<file path="config.mk">
export PLATFORM = asap7
export DESIGN_NAME = pipe_stall_ctrl_flat
export DESIGN_NICKNAME = d
export VERILOG_FILES = /design/src/rtl/pipe_stall_ctrl_if.sv /design/src/rtl/pipe_stall_ctrl.sv /design/src/flat_wrapper.sv
export SDC_FILE = /design/constraint.sdc
export NUM_CORES = 1
export LEC_CHECK = 0
export ABC_AREA = 1
export BUFFER_PORTS_ARGS = -buffer_cell BUFx3_ASAP7_75t_R
export CORE_MARGIN = 1.2
export CORE_UTILIZATION = 60
export CORNER = TC
export CTS_CLUSTER_SIZE = 10
export DETAILED_ROUTE_END_ITERATION = 16
export GPL_ROUTABILITY_DRIVEN = 0
export PLACE_DENSITY = 0.86
export SLEW_MARGIN = 25
export SYNTH_ARGS = -nofsm -noshare
export SYNTH_HDL_FRONTEND = slang
export SYNTH_SLANG_ARGS = --single-unit
export TNS_END_PERCENT = 1
</file>
<file path="constraint.sdc">
# times in ps, capacitances in fF
create_clock -name clk -period 740 [get_ports clk]
set_input_delay 148 -clock clk [delete_from_list [all_inputs] [get_ports clk]]
set_output_delay 148 -clock clk [all_outputs]
set_load 2 [all_outputs]
</file>
<file path="src/rtl/pipe_stall_ctrl_if.sv">
// Pipeline stall/redirect bundle between the core pipeline (master)
// and the stall/redirect sequencer (slave).
interface pipe_stall_ctrl_if #(
    parameter int ADDR_W = 32,
    parameter int CNT_W  = 8
);
    logic              stallreq_id_i;
    logic              stallreq_ex_i;
    logic              branch_flag_i;
    logic [ADDR_W-1:0] branch_target_i;
    logic              flush_req_i;
    logic [ADDR_W-1:0] flush_target_i;
    logic [5:0]        stall_o;
    logic              branch_flag_o;
    logic [ADDR_W-1:0] branch_target_o;
    logic              flush_o;
    logic [CNT_W-1:0]  stall_cnt_o;
    logic              stall_timeout_o;

    modport master (
        output stallreq_id_i, stallreq_ex_i, branch_flag_i, branch_target_i,
               flush_req_i, flush_target_i,
        input  stall_o, branch_flag_o, branch_target_o, flush_o,
               stall_cnt_o, stall_timeout_o
    );

    modport slave (
        input  stallreq_id_i, stallreq_ex_i, branch_flag_i, branch_target_i,
               flush_req_i, flush_target_i,
        output stall_o, branch_flag_o, branch_target_o, flush_o,
               stall_cnt_o, stall_timeout_o
    );
endinterface

</file>
<file path="src/rtl/pipe_stall_ctrl.sv">
// Stall/redirect sequencer for the 6-stage core: merges stall requests,
// replays redirects held off by a stalled PC, runs flush sequences and a stall watchdog.
module pipe_stall_ctrl #(
    parameter int ADDR_W       = 32,
    parameter int FLUSH_CYCLES = 2,
    parameter int WDOG_MAX     = 255,
    parameter int CNT_W        = 8
) (
    input  logic               clk,
    input  logic               reset_n,
    pipe_stall_ctrl_if.slave   bus
);

    localparam int FC_W = (FLUSH_CYCLES > 1) ? $clog2(FLUSH_CYCLES) : 1;
    localparam logic [CNT_W-1:0] CNT_MAX = '1;

    typedef enum logic [1:0] {
        RUN   = 2'd0,
        HOLD  = 2'd1,
        FLUSH = 2'd2
    } state_t;

    state_t            state_q, state_d;
    logic              pend_v_q, pend_v_d;
    logic [ADDR_W-1:0] pend_tgt_q, pend_tgt_d;
    logic [ADDR_W-1:0] flush_tgt_q, flush_tgt_d;
    logic              flush_first_q, flush_first_d;
    logic [FC_W-1:0]   flush_cnt_q, flush_cnt_d;
    logic [CNT_W-1:0]  stall_cnt_q, stall_cnt_d;
    logic              timeout_q;

    logic [5:0]        stall;
    logic              stall_pc;
    logic              br_flag;
    logic [ADDR_W-1:0] br_tgt;
    logic              flush;

    // Outputs are forced low while reset is held, even for the combinational paths.
    always_comb begin
        stall = '0;
        if (reset_n && state_q != FLUSH) begin
            if (bus.stallreq_ex_i)
                stall = 6'b001111;
            else if (bus.stallreq_id_i)
                stall = 6'b000111;
        end
    end

    assign stall_pc = stall[0];

    always_comb begin
        state_d       = state_q;
        pend_v_d      = pend_v_q;
        pend_tgt_d    = pend_tgt_q;
        flush_tgt_d   = flush_tgt_q;
        flush_cnt_d   = flush_cnt_q;
        flush_first_d = 1'b0;
        br_flag       = 1'b0;
        br_tgt        = '0;
        flush         = 1'b0;

        case (state_q)
            RUN: begin
                if (bus.branch_flag_i) begin
                    if (!stall_pc) begin
                        br_flag = 1'b1;
                        br_tgt  = bus.branch_target_i;
                    end else begin
                        pend_tgt_d = bus.branch_target_i;
                        pend_v_d   = 1'b1;
                        state_d    = HOLD;
                    end
                end
            end
            HOLD: begin
                if (!stall_pc && pend_v_q) begin
                    br_flag  = 1'b1;
                    br_tgt   = pend_tgt_q;
                    pend_v_d = 1'b0;
                    state_d  = RUN;
                end
                // Youngest redirect wins; one arriving on the replay cycle is held for the next.
                if (bus.branch_flag_i) begin
                    pend_tgt_d = bus.branch_target_i;
                    pend_v_d   = 1'b1;
                    state_d    = HOLD;
                end
            end
            FLUSH: begin
                flush = 1'b1;
                if (flush_first_q) begin
                    br_flag = 1'b1;
                    br_tgt  = flush_tgt_q;
                end
                if (flush_cnt_q == '0)
                    state_d = RUN;
                else
                    flush_cnt_d = flush_cnt_q - FC_W'(1);
            end
            default: state_d = RUN;
        endcase

        if (bus.flush_req_i) begin
            state_d       = FLUSH;
            pend_v_d      = 1'b0;
            flush_cnt_d   = FC_W'(FLUSH_CYCLES - 1);
            flush_tgt_d   = bus.flush_target_i;
            flush_first_d = 1'b1;
        end
    end

    always_comb begin
        stall_cnt_d = '0;
        if (stall_pc)
            stall_cnt_d = (stall_cnt_q == CNT_MAX) ? stall_cnt_q : stall_cnt_q + CNT_W'(1);
    end

    always_ff @(posedge clk or negedge reset_n) begin
        if (!reset_n) begin
            state_q       <= RUN;
            pend_v_q      <= 1'b0;
            pend_tgt_q    <= '0;
            flush_tgt_q   <= '0;
            flush_first_q <= 1'b0;
            flush_cnt_q   <= '0;
            stall_cnt_q   <= '0;
            timeout_q     <= 1'b0;
        end else begin
            state_q       <= state_d;
            pend_v_q      <= pend_v_d;
            pend_tgt_q    <= pend_tgt_d;
            flush_tgt_q   <= flush_tgt_d;
            flush_first_q <= flush_first_d;
            flush_cnt_q   <= flush_cnt_d;
            stall_cnt_q   <= stall_cnt_d;
            if (stall_cnt_d == CNT_W'(WDOG_MAX))
                timeout_q <= 1'b1;
        end
    end

    assign bus.stall_o         = stall;
    assign bus.branch_flag_o   = reset_n & br_flag;
    assign bus.branch_target_o = reset_n ? br_tgt : '0;
    assign bus.flush_o         = reset_n & flush;
    assign bus.stall_cnt_o     = stall_cnt_q;
    assign bus.stall_timeout_o = timeout_q;

endmodule
</file>
<file path="src/flat_wrapper.sv">
// flat-port wrapper written by rule: the top's interface ports become plain ports
module pipe_stall_ctrl_flat 
#(
    parameter int ADDR_W       = 32,
    parameter int FLUSH_CYCLES = 2,
    parameter int WDOG_MAX     = 255,
    parameter int CNT_W        = 8
)
  (clk, reset_n, bus_stallreq_id_i, bus_stallreq_ex_i, bus_branch_flag_i, bus_branch_target_i, bus_flush_req_i, bus_flush_target_i, bus_stall_o, bus_branch_flag_o, bus_branch_target_o, bus_flush_o, bus_stall_cnt_o, bus_stall_timeout_o);
  pipe_stall_ctrl_if #(.ADDR_W(ADDR_W), .CNT_W(CNT_W)) bus_i ();
  input  logic clk;
  input  logic reset_n;
  input wire logic [$bits(bus_i.stallreq_id_i)-1:0] bus_stallreq_id_i;
  input wire logic [$bits(bus_i.stallreq_ex_i)-1:0] bus_stallreq_ex_i;
  input wire logic [$bits(bus_i.branch_flag_i)-1:0] bus_branch_flag_i;
  input wire logic [$bits(bus_i.branch_target_i)-1:0] bus_branch_target_i;
  input wire logic [$bits(bus_i.flush_req_i)-1:0] bus_flush_req_i;
  input wire logic [$bits(bus_i.flush_target_i)-1:0] bus_flush_target_i;
  output wire logic [$bits(bus_i.stall_o)-1:0] bus_stall_o;
  output wire logic [$bits(bus_i.branch_flag_o)-1:0] bus_branch_flag_o;
  output wire logic [$bits(bus_i.branch_target_o)-1:0] bus_branch_target_o;
  output wire logic [$bits(bus_i.flush_o)-1:0] bus_flush_o;
  output wire logic [$bits(bus_i.stall_cnt_o)-1:0] bus_stall_cnt_o;
  output wire logic [$bits(bus_i.stall_timeout_o)-1:0] bus_stall_timeout_o;
  assign bus_i.stallreq_id_i = bus_stallreq_id_i;
  assign bus_i.stallreq_ex_i = bus_stallreq_ex_i;
  assign bus_i.branch_flag_i = bus_branch_flag_i;
  assign bus_i.branch_target_i = bus_branch_target_i;
  assign bus_i.flush_req_i = bus_flush_req_i;
  assign bus_i.flush_target_i = bus_flush_target_i;
  assign bus_stall_o = bus_i.stall_o;
  assign bus_branch_flag_o = bus_i.branch_flag_o;
  assign bus_branch_target_o = bus_i.branch_target_o;
  assign bus_flush_o = bus_i.flush_o;
  assign bus_stall_cnt_o = bus_i.stall_cnt_o;
  assign bus_stall_timeout_o = bus_i.stall_timeout_o;
  pipe_stall_ctrl #(.ADDR_W(ADDR_W), .FLUSH_CYCLES(FLUSH_CYCLES), .WDOG_MAX(WDOG_MAX), .CNT_W(CNT_W)) u_core (.clk(clk), .reset_n(reset_n), .bus(bus_i));
endmodule
</file>
==> results of run 1 <==
-- cell type report --
| type | instances | area, µm² | area share (%) |
|---|---|---|---|
| multi-input cells | 323 | 32.4 | 39.6 |
| flip-flops and latches | 78 | 29.6 | 36.1 |
| repair buffers | 119 | 10.5 | 12.8 |
| tie cells | 80 | 3.50 | 4.28 |
| well taps | 76 | 2.22 | 2.71 |
| inverters | 47 | 2.20 | 2.69 |
| clock buffers | 15 | 1.43 | 1.75 |
-- through the flow --
stage / setup slack, ps / hold slack [ps] / area (µm²)
6_report: 101 / 53.9 / 81.8
5_1_grt: 76.1 / 56.6 / 81.8
4_1_cts: 100 / 54.0 / 81.8
3_5_place_dp: 115 / 56.1 / 80.4
3_3_place_gp: 125 / 55.6 / 80.4
2_1_floorplan: 263 / 53.6 / 70.4
-- worst paths after layout --
kind | startpoint | to | slack [ps] | cells after the start
max in group asynchronous | reset_n | u_core.flush_tgt_q[27] | 519 | 2
setup reg to reg | u_core.state_q[1] | u_core.pend_tgt_q[2] | 263 | 10
hold / removal | u_core.bus.stall_timeout_o | u_core.bus.stall_timeout_o | 54 | 1
min in group asynchronous | reset_n | u_core.flush_tgt_q[8] | 88 | 1
setup / recovery | u_core.state_q[1] | bus_branch_target_o[4] | 101 | 10
hold reg to reg | u_core.bus.stall_timeout_o | u_core.bus.stall_timeout_o | 54 | 1
-- power breakdown --
part           switching (W)  internal (W)   total, W  leakage, nW
Clock              0.0000402     0.0000307  0.0000709         1.60
Sequential         0.0000171      0.000129   0.000146         13.9
Combinational      0.0000533     0.0000359  0.0000892         43.8
-- layer usage --
layer	part of all wire [%]	wire length [µm]	vias up
M1	-	-	1800
M2	31	422	2538
M3	51	692	329
M4	12	161	81
M5	5.8	79	0
M6	0	0	0
M7	0	0	-
-- critical path: stages, from the launching register on --
cell and delay, ps:
DFFASRHQNx1 99, INVx5 28, NAND2x2 30, NAND2x2 15, NOR2x2 31, INVx5 21
NAND2x1 26, NOR2x2 77, NAND2x1 40, AOI21x1 18, BUFx3 30
-- sequential cells by signal, summed over array words and instances (netlist names) --
| signal | flops |
|---|---|
| u_core.flush_cnt_q | 1 |
| u_core.flush_tgt_q | 32 |
| u_core.pend_v_q | 1 |
| u_core.state_q | 2 |
| u_core.bus.stall_timeout_o | 1 |
| u_core.flush_first_q | 1 |
| u_core.pend_tgt_q | 32 |
| u_core.bus.stall_cnt_o | 8 |
-- cells in the final DEF (no fill, tap or decap) --
master	count
BUFx3	118
NOR2x1	109
AOI21x1	102
DFFASRHQNx1	78
TIEHIx1	78
INVx1	43
NAND2x1	40
AO21x1	34
BUFx2	12
OAI21x1	8
OR3x1	6
NAND2x2	4
AND3x1	4
XOR2x2	4
OA21x2	4
NOR2x2	3
INVx5	2
AND2x2	2
INVx2	2
NAND3x1	2
TIELOx1	2
BUFx8	2
NOR3x1	1
BUFx10	1
BUFx6f	1
-- logic make-up after synthesis --
kind of cell	Yosys count	synth area share, %
other	2	0.131
XOR/XNOR	4	0.958
flip-flops	78	44.1
AND/OR/NAND/NOR	171	23.3
AO/OA/AOI/OAI	148	24.2
buffers and inverters	77	7.29
==> summary.txt, run 1 <==
outcome: finished, final reports clean
DPL Wire Length: 990 µm
critical path arrival: 491 ps
number of H-tree levels: 3
Skew-Pair Late Insertion Delay: 64 ps
M4 usage: 3.79%
Setup CP Type: reg -> out
GRT busiest layer: M3
Tot Pwr: 0.000306 W
M2 GRT Util: 20.6%
worst rel slew slack: 26.1%
GRT Total Usage: 10.2%
Seq cells post-synth: 78
CTS resizes: 0
peak supply drop: 1540 µV
maximum clock frequency: 1570 MHz
Total Routed Length: 1360 µm
Initial DRC Count: 96
final critical-path share of the clock period: 86.3%
Finished Core Util: 76.1%
fin cells: 738
Post-Syn Area: 67.0 µm²
post-synth top area share: 44.1%
Final Max Slew Viols: 0
maximum fanout along the worst path: 33
RSZ-0062 raised after global routing: false
top cells by area, synth: DFFASRHQNx1 (44%), AOI21x1 (18%), NOR2x1 (14%), NAND2x1 (5.2%), AO21x1 (4.4%)
fraction of layout cells with a size suffix above 1: 23.4%
endpoints failing hold: 0
pin count of the biggest net entering global routing: 52
Nets: 728
Synth Warn #: 1
diode count: 0
DR WL/cell: 1.84 µm
TritonCTS clock tree: built
Max Buffers Root-to-Sink: 2
GRT overflow: 0
total negative slack: 0 ps
placed instance count: 723
Pre-Repair DR Iteration Count: 4
final setup violation count: 0
Post-CTS Repair Setup Buffers: 0
total CTS buffers: 9
# IOs: 119
fin crit period: 639 ps
Layout area overhead: 22.2%
vias in the first global route: 4687
Worst setup EP type: output pin
synthesized area per cell: 0.140 µm²
CORE AREA: 107 µm²
Power per Cell Area: 3740 nW/µm²
M3 GRT Util: 21.1%
Distinct cells, synth: 22
cells after synthesis: 480
Post-synth top flop: DFFASRHQNx1
DRT antenna net count: 0
routed vias: 4748
via/cell ratio: 6.43
Root Driver: BUFx2
die area: 168 µm²
fill count: 569
Num Clock Sinks: 78
Crit path required time: 592 ps
Die X: 13.0 µm
max cap viols: 0
Synth area leader: DFFASRHQNx1
hold_buf cts: 0
type of origin of the critical path: flop
Pleak: 59.2 nW
clk slew on worst S/H paths: 35 ps
worst hold path type: reg -> reg
Post-synth top cells: NOR2x1 (109), AOI21x1 (102), DFFASRHQNx1 (78), INVx1 (45), NAND2x1 (40)
first-pass GRT wire length: 2200 µm
input/output buffers: 116
Seq/Total Area, Yosys: 44.1%
most common cell in the netlist: NOR2x1
overall die height: 13.0 µm
DRC: 0
clock skew: 5.28 ps
Initial Util: 62.3%
worst-margin pin slew: 236 ps
row cnt: 38
Async SR Flop Fraction: 100%
No activity file was read; power rests on OpenSTA's default activity.
==> inputs of run 2 (changes only) <==
--- a/config.mk
+++ b/config.mk
@@ -7,7 +7,6 @@
 export LEC_CHECK = 0
 export ABC_AREA = 1
 export BUFFER_PORTS_ARGS = -buffer_cell BUFx3_ASAP7_75t_R
-export CORE_MARGIN = 1.2
 export CORE_UTILIZATION = 60
 export CORNER = TC
 export CTS_CLUSTER_SIZE = 10
==> run 2 against run 1 <==
  * Sequential power about the same
  * Highest routed layer unchanged
  * Combinational power about the same
  * First-iteration DRC count grew 20%
  * Register-to-register slack improved by 11 ps
  * Clock skew up 0.90 ps
  * Core utilization fell by 0.16 points
  * Largest cell class unchanged
==> summary.txt, run 2 (synthesis results as in run 1) <==
first-pass GRT wire length: 2230 µm
Skew-Pair Late Insertion Delay: 65 ps
RSZ-0062 raised after global routing: false
outcome: finished, final reports clean
hold_buf cts: 0
max cap viols: 0
final setup margin: 101 ps
reg-to-reg endpoint: u_core.pend_tgt_q[8]
peak supply drop: 1660 µV
row cnt: 38
Reg-to-Reg Start: u_core.state_q[1]
CTS resizes: 0
overall die height: 12.6 µm
total negative slack: 0 ps
input/output buffers: 116
CORE AREA: 108 µm²
fin crit period: 639 ps
endpoints failing hold: 0
routed vias: 4848
worst-margin pin slew: 219 ps
Crit path required time: 592 ps
placed cell area: 80.3 µm²
pre-CTS setup slack: 118 ps
most frequent cells in the layout: BUFx3 (117), NOR2x1 (109), AOI21x1 (102), DFFASRHQNx1 (78), TIEHIx1 (78)
# IOs: 119
maximum clock frequency: 1560 MHz
GRT Total Usage: 10.6%
total CTS buffers: 9
Nets: 727
Power per Cell Area: 3870 nW/µm²
worst-case hold slack: 52.9 ps
critical path arrival: 491 ps
clock skew: 6.18 ps
Die X: 12.6 µm
final critical-path share of the clock period: 86.4%
Worst setup EP type: output pin
final instance area: 82.1 µm²
Pleak: 59.7 nW
worst reg2reg setup slack: 274 ps
DRC: 0
die area: 158 µm²
pin count of the biggest net entering global routing: 70
Worst Hold Path EP: u_core.bus.stall_timeout_o
maximum fanout along the worst path: 33
Initial DRC Count: 115
Initial Util: 62.0%
hold wc startpoint: u_core.bus.stall_timeout_o
TritonCTS clock tree: built
diode count: 0
GRT overflow: 0
DPL Wire Length: 966 µm
via/cell ratio: 6.57
Num Clock Sinks: 78
fraction of layout cells with a size suffix above 1: 23.4%
number of H-tree levels: 3
Setup CP Type: reg -> out
worst hold path type: reg -> reg
commonest non-fill, non-tap cell in the layout: BUFx3
Pre-Repair DR Iteration Count: 4
type of origin of the critical path: flop
DR WL/cell: 1.80 µm
clk slew on worst S/H paths: 38 ps
Total Routed Length: 1330 µm
Final Max Slew Viols: 0
DRT antenna net count: 0
worst rel slew slack: 31.5%
Layout area overhead: 22.5%
Max Buffers Root-to-Sink: 2
Worst Hold Depth: 1
R2R depth: 10
Post-CTS Repair Setup Buffers: 0
CP startpoint: u_core.state_q[1]
final setup violation count: 0
Root Driver: BUFx2
vias in the first global route: 4790
## run 2: cell count changes in the layout (fill, tap and decap cells not counted)
cell / delta
BUFx10: +2
BUFx2: -2
BUFx3: -1
INVx3: +1
## run 2: metrics by stage
stage / power (W) / util (%) / cells
2_1_floorplan: 0.000214 / - / 558
3_3_place_gp: 0.000237 / 74.3 / 722
3_5_place_dp: 0.000239 / 74.3 / 722
4_1_cts: 0.000318 / 76.0 / 738
5_1_grt: 0.000328 / 76.0 / 738
6_report: 0.000318 / 76.0 / 738
## run 2: critical path, cell delays in order (launching register included)
cell         delay [ps]
DFFASRHQNx1          99
INVx5                28
NAND2x2              30
NAND2x2              15
NOR2x2               31
INVx5                21
NAND2x1              27
NOR2x2               76
NAND2x1              40
AOI21x1              18
BUFx3                30
## run 2: final cells by class
cell class	instances	area [µm²]
multi-input cells	323	32.4
flip-flops and latches	78	29.6
fillers	566	26.0
repair buffers	118	10.4
tie cells	80	3.50
well taps	76	2.22
inverters	47	2.20
clock buffers	15	1.69
clock inverters	1	0.0729
## run 2: worst max path at each step
stage / endpoint / slack, ps
floorplan: bus_branch_target_o[22] / 263
global placement: bus_branch_target_o[3] / 125
detailed placement: bus_branch_target_o[7] / 118
CTS: bus_branch_target_o[7] / 103
global route: bus_branch_target_o[7] / 78
finish: bus_branch_target_o[7] / 101
## run 2: per-layer routing
metal	up-vias	GRT usage [%]	wire, µm
M2	2646	22.9	453
M4	84	3.57	139
M1	1799	-	-
M5	0	4.61	75
M6	0	0	0
M3	319	21.1	660
M7	-	0	0
## run 2: power by group
| part | switching (W) | total (W) | internal (W) |
|---|---|---|---|
| logic | 0.0000532 | 0.0000891 | 0.0000359 |
| clock network | 0.0000423 | 0.0000822 | 0.0000399 |
| registers | 0.0000175 | 0.000146 | 0.000129 |
==> inputs of run 3 (changes only) <==
--- a/config.mk
+++ b/config.mk
@@ -7,12 +7,12 @@
 export LEC_CHECK = 0
 export ABC_AREA = 1
 export BUFFER_PORTS_ARGS = -buffer_cell BUFx3_ASAP7_75t_R
-export CORE_UTILIZATION = 60
+export CORE_UTILIZATION = 40
 export CORNER = TC
 export CTS_CLUSTER_SIZE = 10
 export DETAILED_ROUTE_END_ITERATION = 16
 export GPL_ROUTABILITY_DRIVEN = 0
-export PLACE_DENSITY = 0.86
+export PLACE_DENSITY = 0.61
 export SLEW_MARGIN = 25
 export SYNTH_ARGS = -nofsm -noshare
 export SYNTH_HDL_FRONTEND = slang
==> run 3 against run 2 <==
  * Clock power rose by 1%
  * Routed wire length rose by 6.7%
  * Sequential power is essentially flat
  * Combinational power about the same
  * Global-route usage shrank 2.5 points
  * Via count decreased by 2.2%
  * Largest power group unchanged
==> summary.txt, run 3 (synthesis results as in run 1) <==
outcome: finished, final reports clean
Initial DRC Count: 78
Setup CP Type: reg -> out
Total Routed Length: 1420 µm
fin cells: 757
overall die height: 14.9 µm
fill count: 886
final setup violation count: 0
Crit path required time: 592 ps
worst-case hold slack: 56.3 ps
number of H-tree levels: 3
diode count: 0
RSZ-0062 raised after global routing: false
worst path buffer plus inverter count: 3
Finished Core Util: 50.5%
DRC: 0
worst hold path type: reg -> reg
Skew-Pair Late Insertion Delay: 63 ps
clk slew on worst S/H paths: 24 ps
worst rel slew slack: 30.1%
GRT overflow: 0
final critical-path share of the clock period: 86.5%
commonest non-fill, non-tap cell in the layout: BUFx3
most frequent cells in the layout: BUFx3 (118), NOR2x1 (109), AOI21x1 (102), DFFASRHQNx1 (78), TIEHIx1 (78)
peak supply drop: 1050 µV
critical path's largest stage delay: 95 ps
vias in the first global route: 4648
input/output buffers: 116
clock skew: 3.35 ps
Die X: 14.9 µm
DR WL/cell: 1.87 µm
via/cell ratio: 6.26
maximum fanout along the worst path: 33
total CTS buffers: 9
Power per Cell Area: 3860 nW/µm²
die area: 223 µm²
DPL Wire Length: 1010 µm
Final Max Slew Viols: 0
maximum clock frequency: 1560 MHz
routed vias: 4741
Post-CTS Repair Setup Buffers: 0
pin count of the biggest net entering global routing: 53
Num Clock Sinks: 78
fin crit period: 640 ps
fraction of layout cells with a size suffix above 1: 23.5%
DRT antenna net count: 0
Pre-Repair DR Iteration Count: 2
type of origin of the critical path: flop
slowest cell on the critical path: DFFASRHQNx1
CP Cell Sequence: INVx5 > NAND2x2 > NAND2x2 > NOR2x2 > INVx5 > NAND2x1 > NOR2x2 > NAND2x1 > AOI21x1 > BUFx3
worst reg2reg setup slack: 253 ps
first-pass GRT wire length: 2330 µm
Nets: 728
total negative slack: 0 ps
Layout area overhead: 23.5%
Worst setup EP type: output pin
CP top delay family: simple AND/OR/NAND/NOR gates
CTS resizes: 0
GRT Total Usage: 8.04%
CORE AREA: 164 µm²
Initial Util: 40.9%
Max Buffers Root-to-Sink: 2
hold_buf cts: 0
Root Driver: BUFx4
row cnt: 47
max cap viols: 0
placed instance count: 741
worst-margin pin slew: 224 ps
Pleak: 59.8 nW
critical path arrival: 492 ps
endpoints failing hold: 0
TritonCTS clock tree: built
# IOs: 119
==> run 3: cell count changes in the layout (fill, tap and decap cells not counted) <==
cell	delta
BUFx4	+9
BUFx2	-8
BUFx10	-2
BUFx3	+1
INVx4	+1
==> run 3: final timing paths <==
| check | startpoint | to | cells after the start |
|---|---|---|---|
| max reg2reg | u_core.state_q[1] | u_core.pend_tgt_q[15] | 10 |
| min reg2reg | u_core.bus.stall_timeout_o | u_core.bus.stall_timeout_o | 1 |
| max in group asynchronous | reset_n | u_core.bus.stall_timeout_o | 2 |
| max | u_core.state_q[1] | bus_branch_target_o[2] | 10 |
| min in group asynchronous | reset_n | u_core.flush_tgt_q[14] | 1 |
| min | u_core.bus.stall_timeout_o | u_core.bus.stall_timeout_o | 1 |
==> run 3: through the flow <==
step	instance area, µm²	worst slack [ps]	power (W)
floorplan	70.4	263	0.000214
global placement	80.9	122	0.000238
detailed placement	80.9	118	0.000240
CTS	82.7	99.2	0.000322
global route	82.7	74.1	0.000331
finish	82.7	100	0.000319
==> run 3: power breakdown <==
group / leakage [nW] / internal [W] / switching, W
combinational: 43.8 / 0.0000359 / 0.0000532
clock: 2.17 / 0.0000403 / 0.0000430
sequential: 13.9 / 0.000129 / 0.0000171
total: 59.8 / 0.000206 / 0.000113
==> run 3: per-layer routing <==
layer  vias to the layer above  routed length (µm)  track usage (%)
M7                           -                   0                0
M6                           0                   0                0
M5                           0                  72             3.49
M4                          75                 115             2.97
M3                         229                 664             15.1
M2                        2636                 564             18.1
M1                        1801                   -                -
==> run 3: area by class of cell <==
type | count | area [µm²] | share of cell area (%)
multi-input cells | 323 | 32.4 | 39.2
well taps | 94 | 2.74 | 3.31
repair buffers | 119 | 10.5 | 12.7
clock buffers | 14 | 1.62 | 1.96
inverters | 47 | 2.20 | 2.66
clock inverters | 2 | 0.160 | 0.194
tie cells | 80 | 3.50 | 4.23
flip-flops and latches | 78 | 29.6 | 35.8
==> run 3: worst register-to-register path, stage delays in order, from the launching register on <==
cell	delay, ps
DFFASRHQNx1	95
INVx5	32
NAND2x2	27
NAND2x2	19
NOR2x2	32
INVx5	26
AOI21x1	21
NAND2x2	89
BUFx6f	81
NOR2x1	31
AOI21x1	15
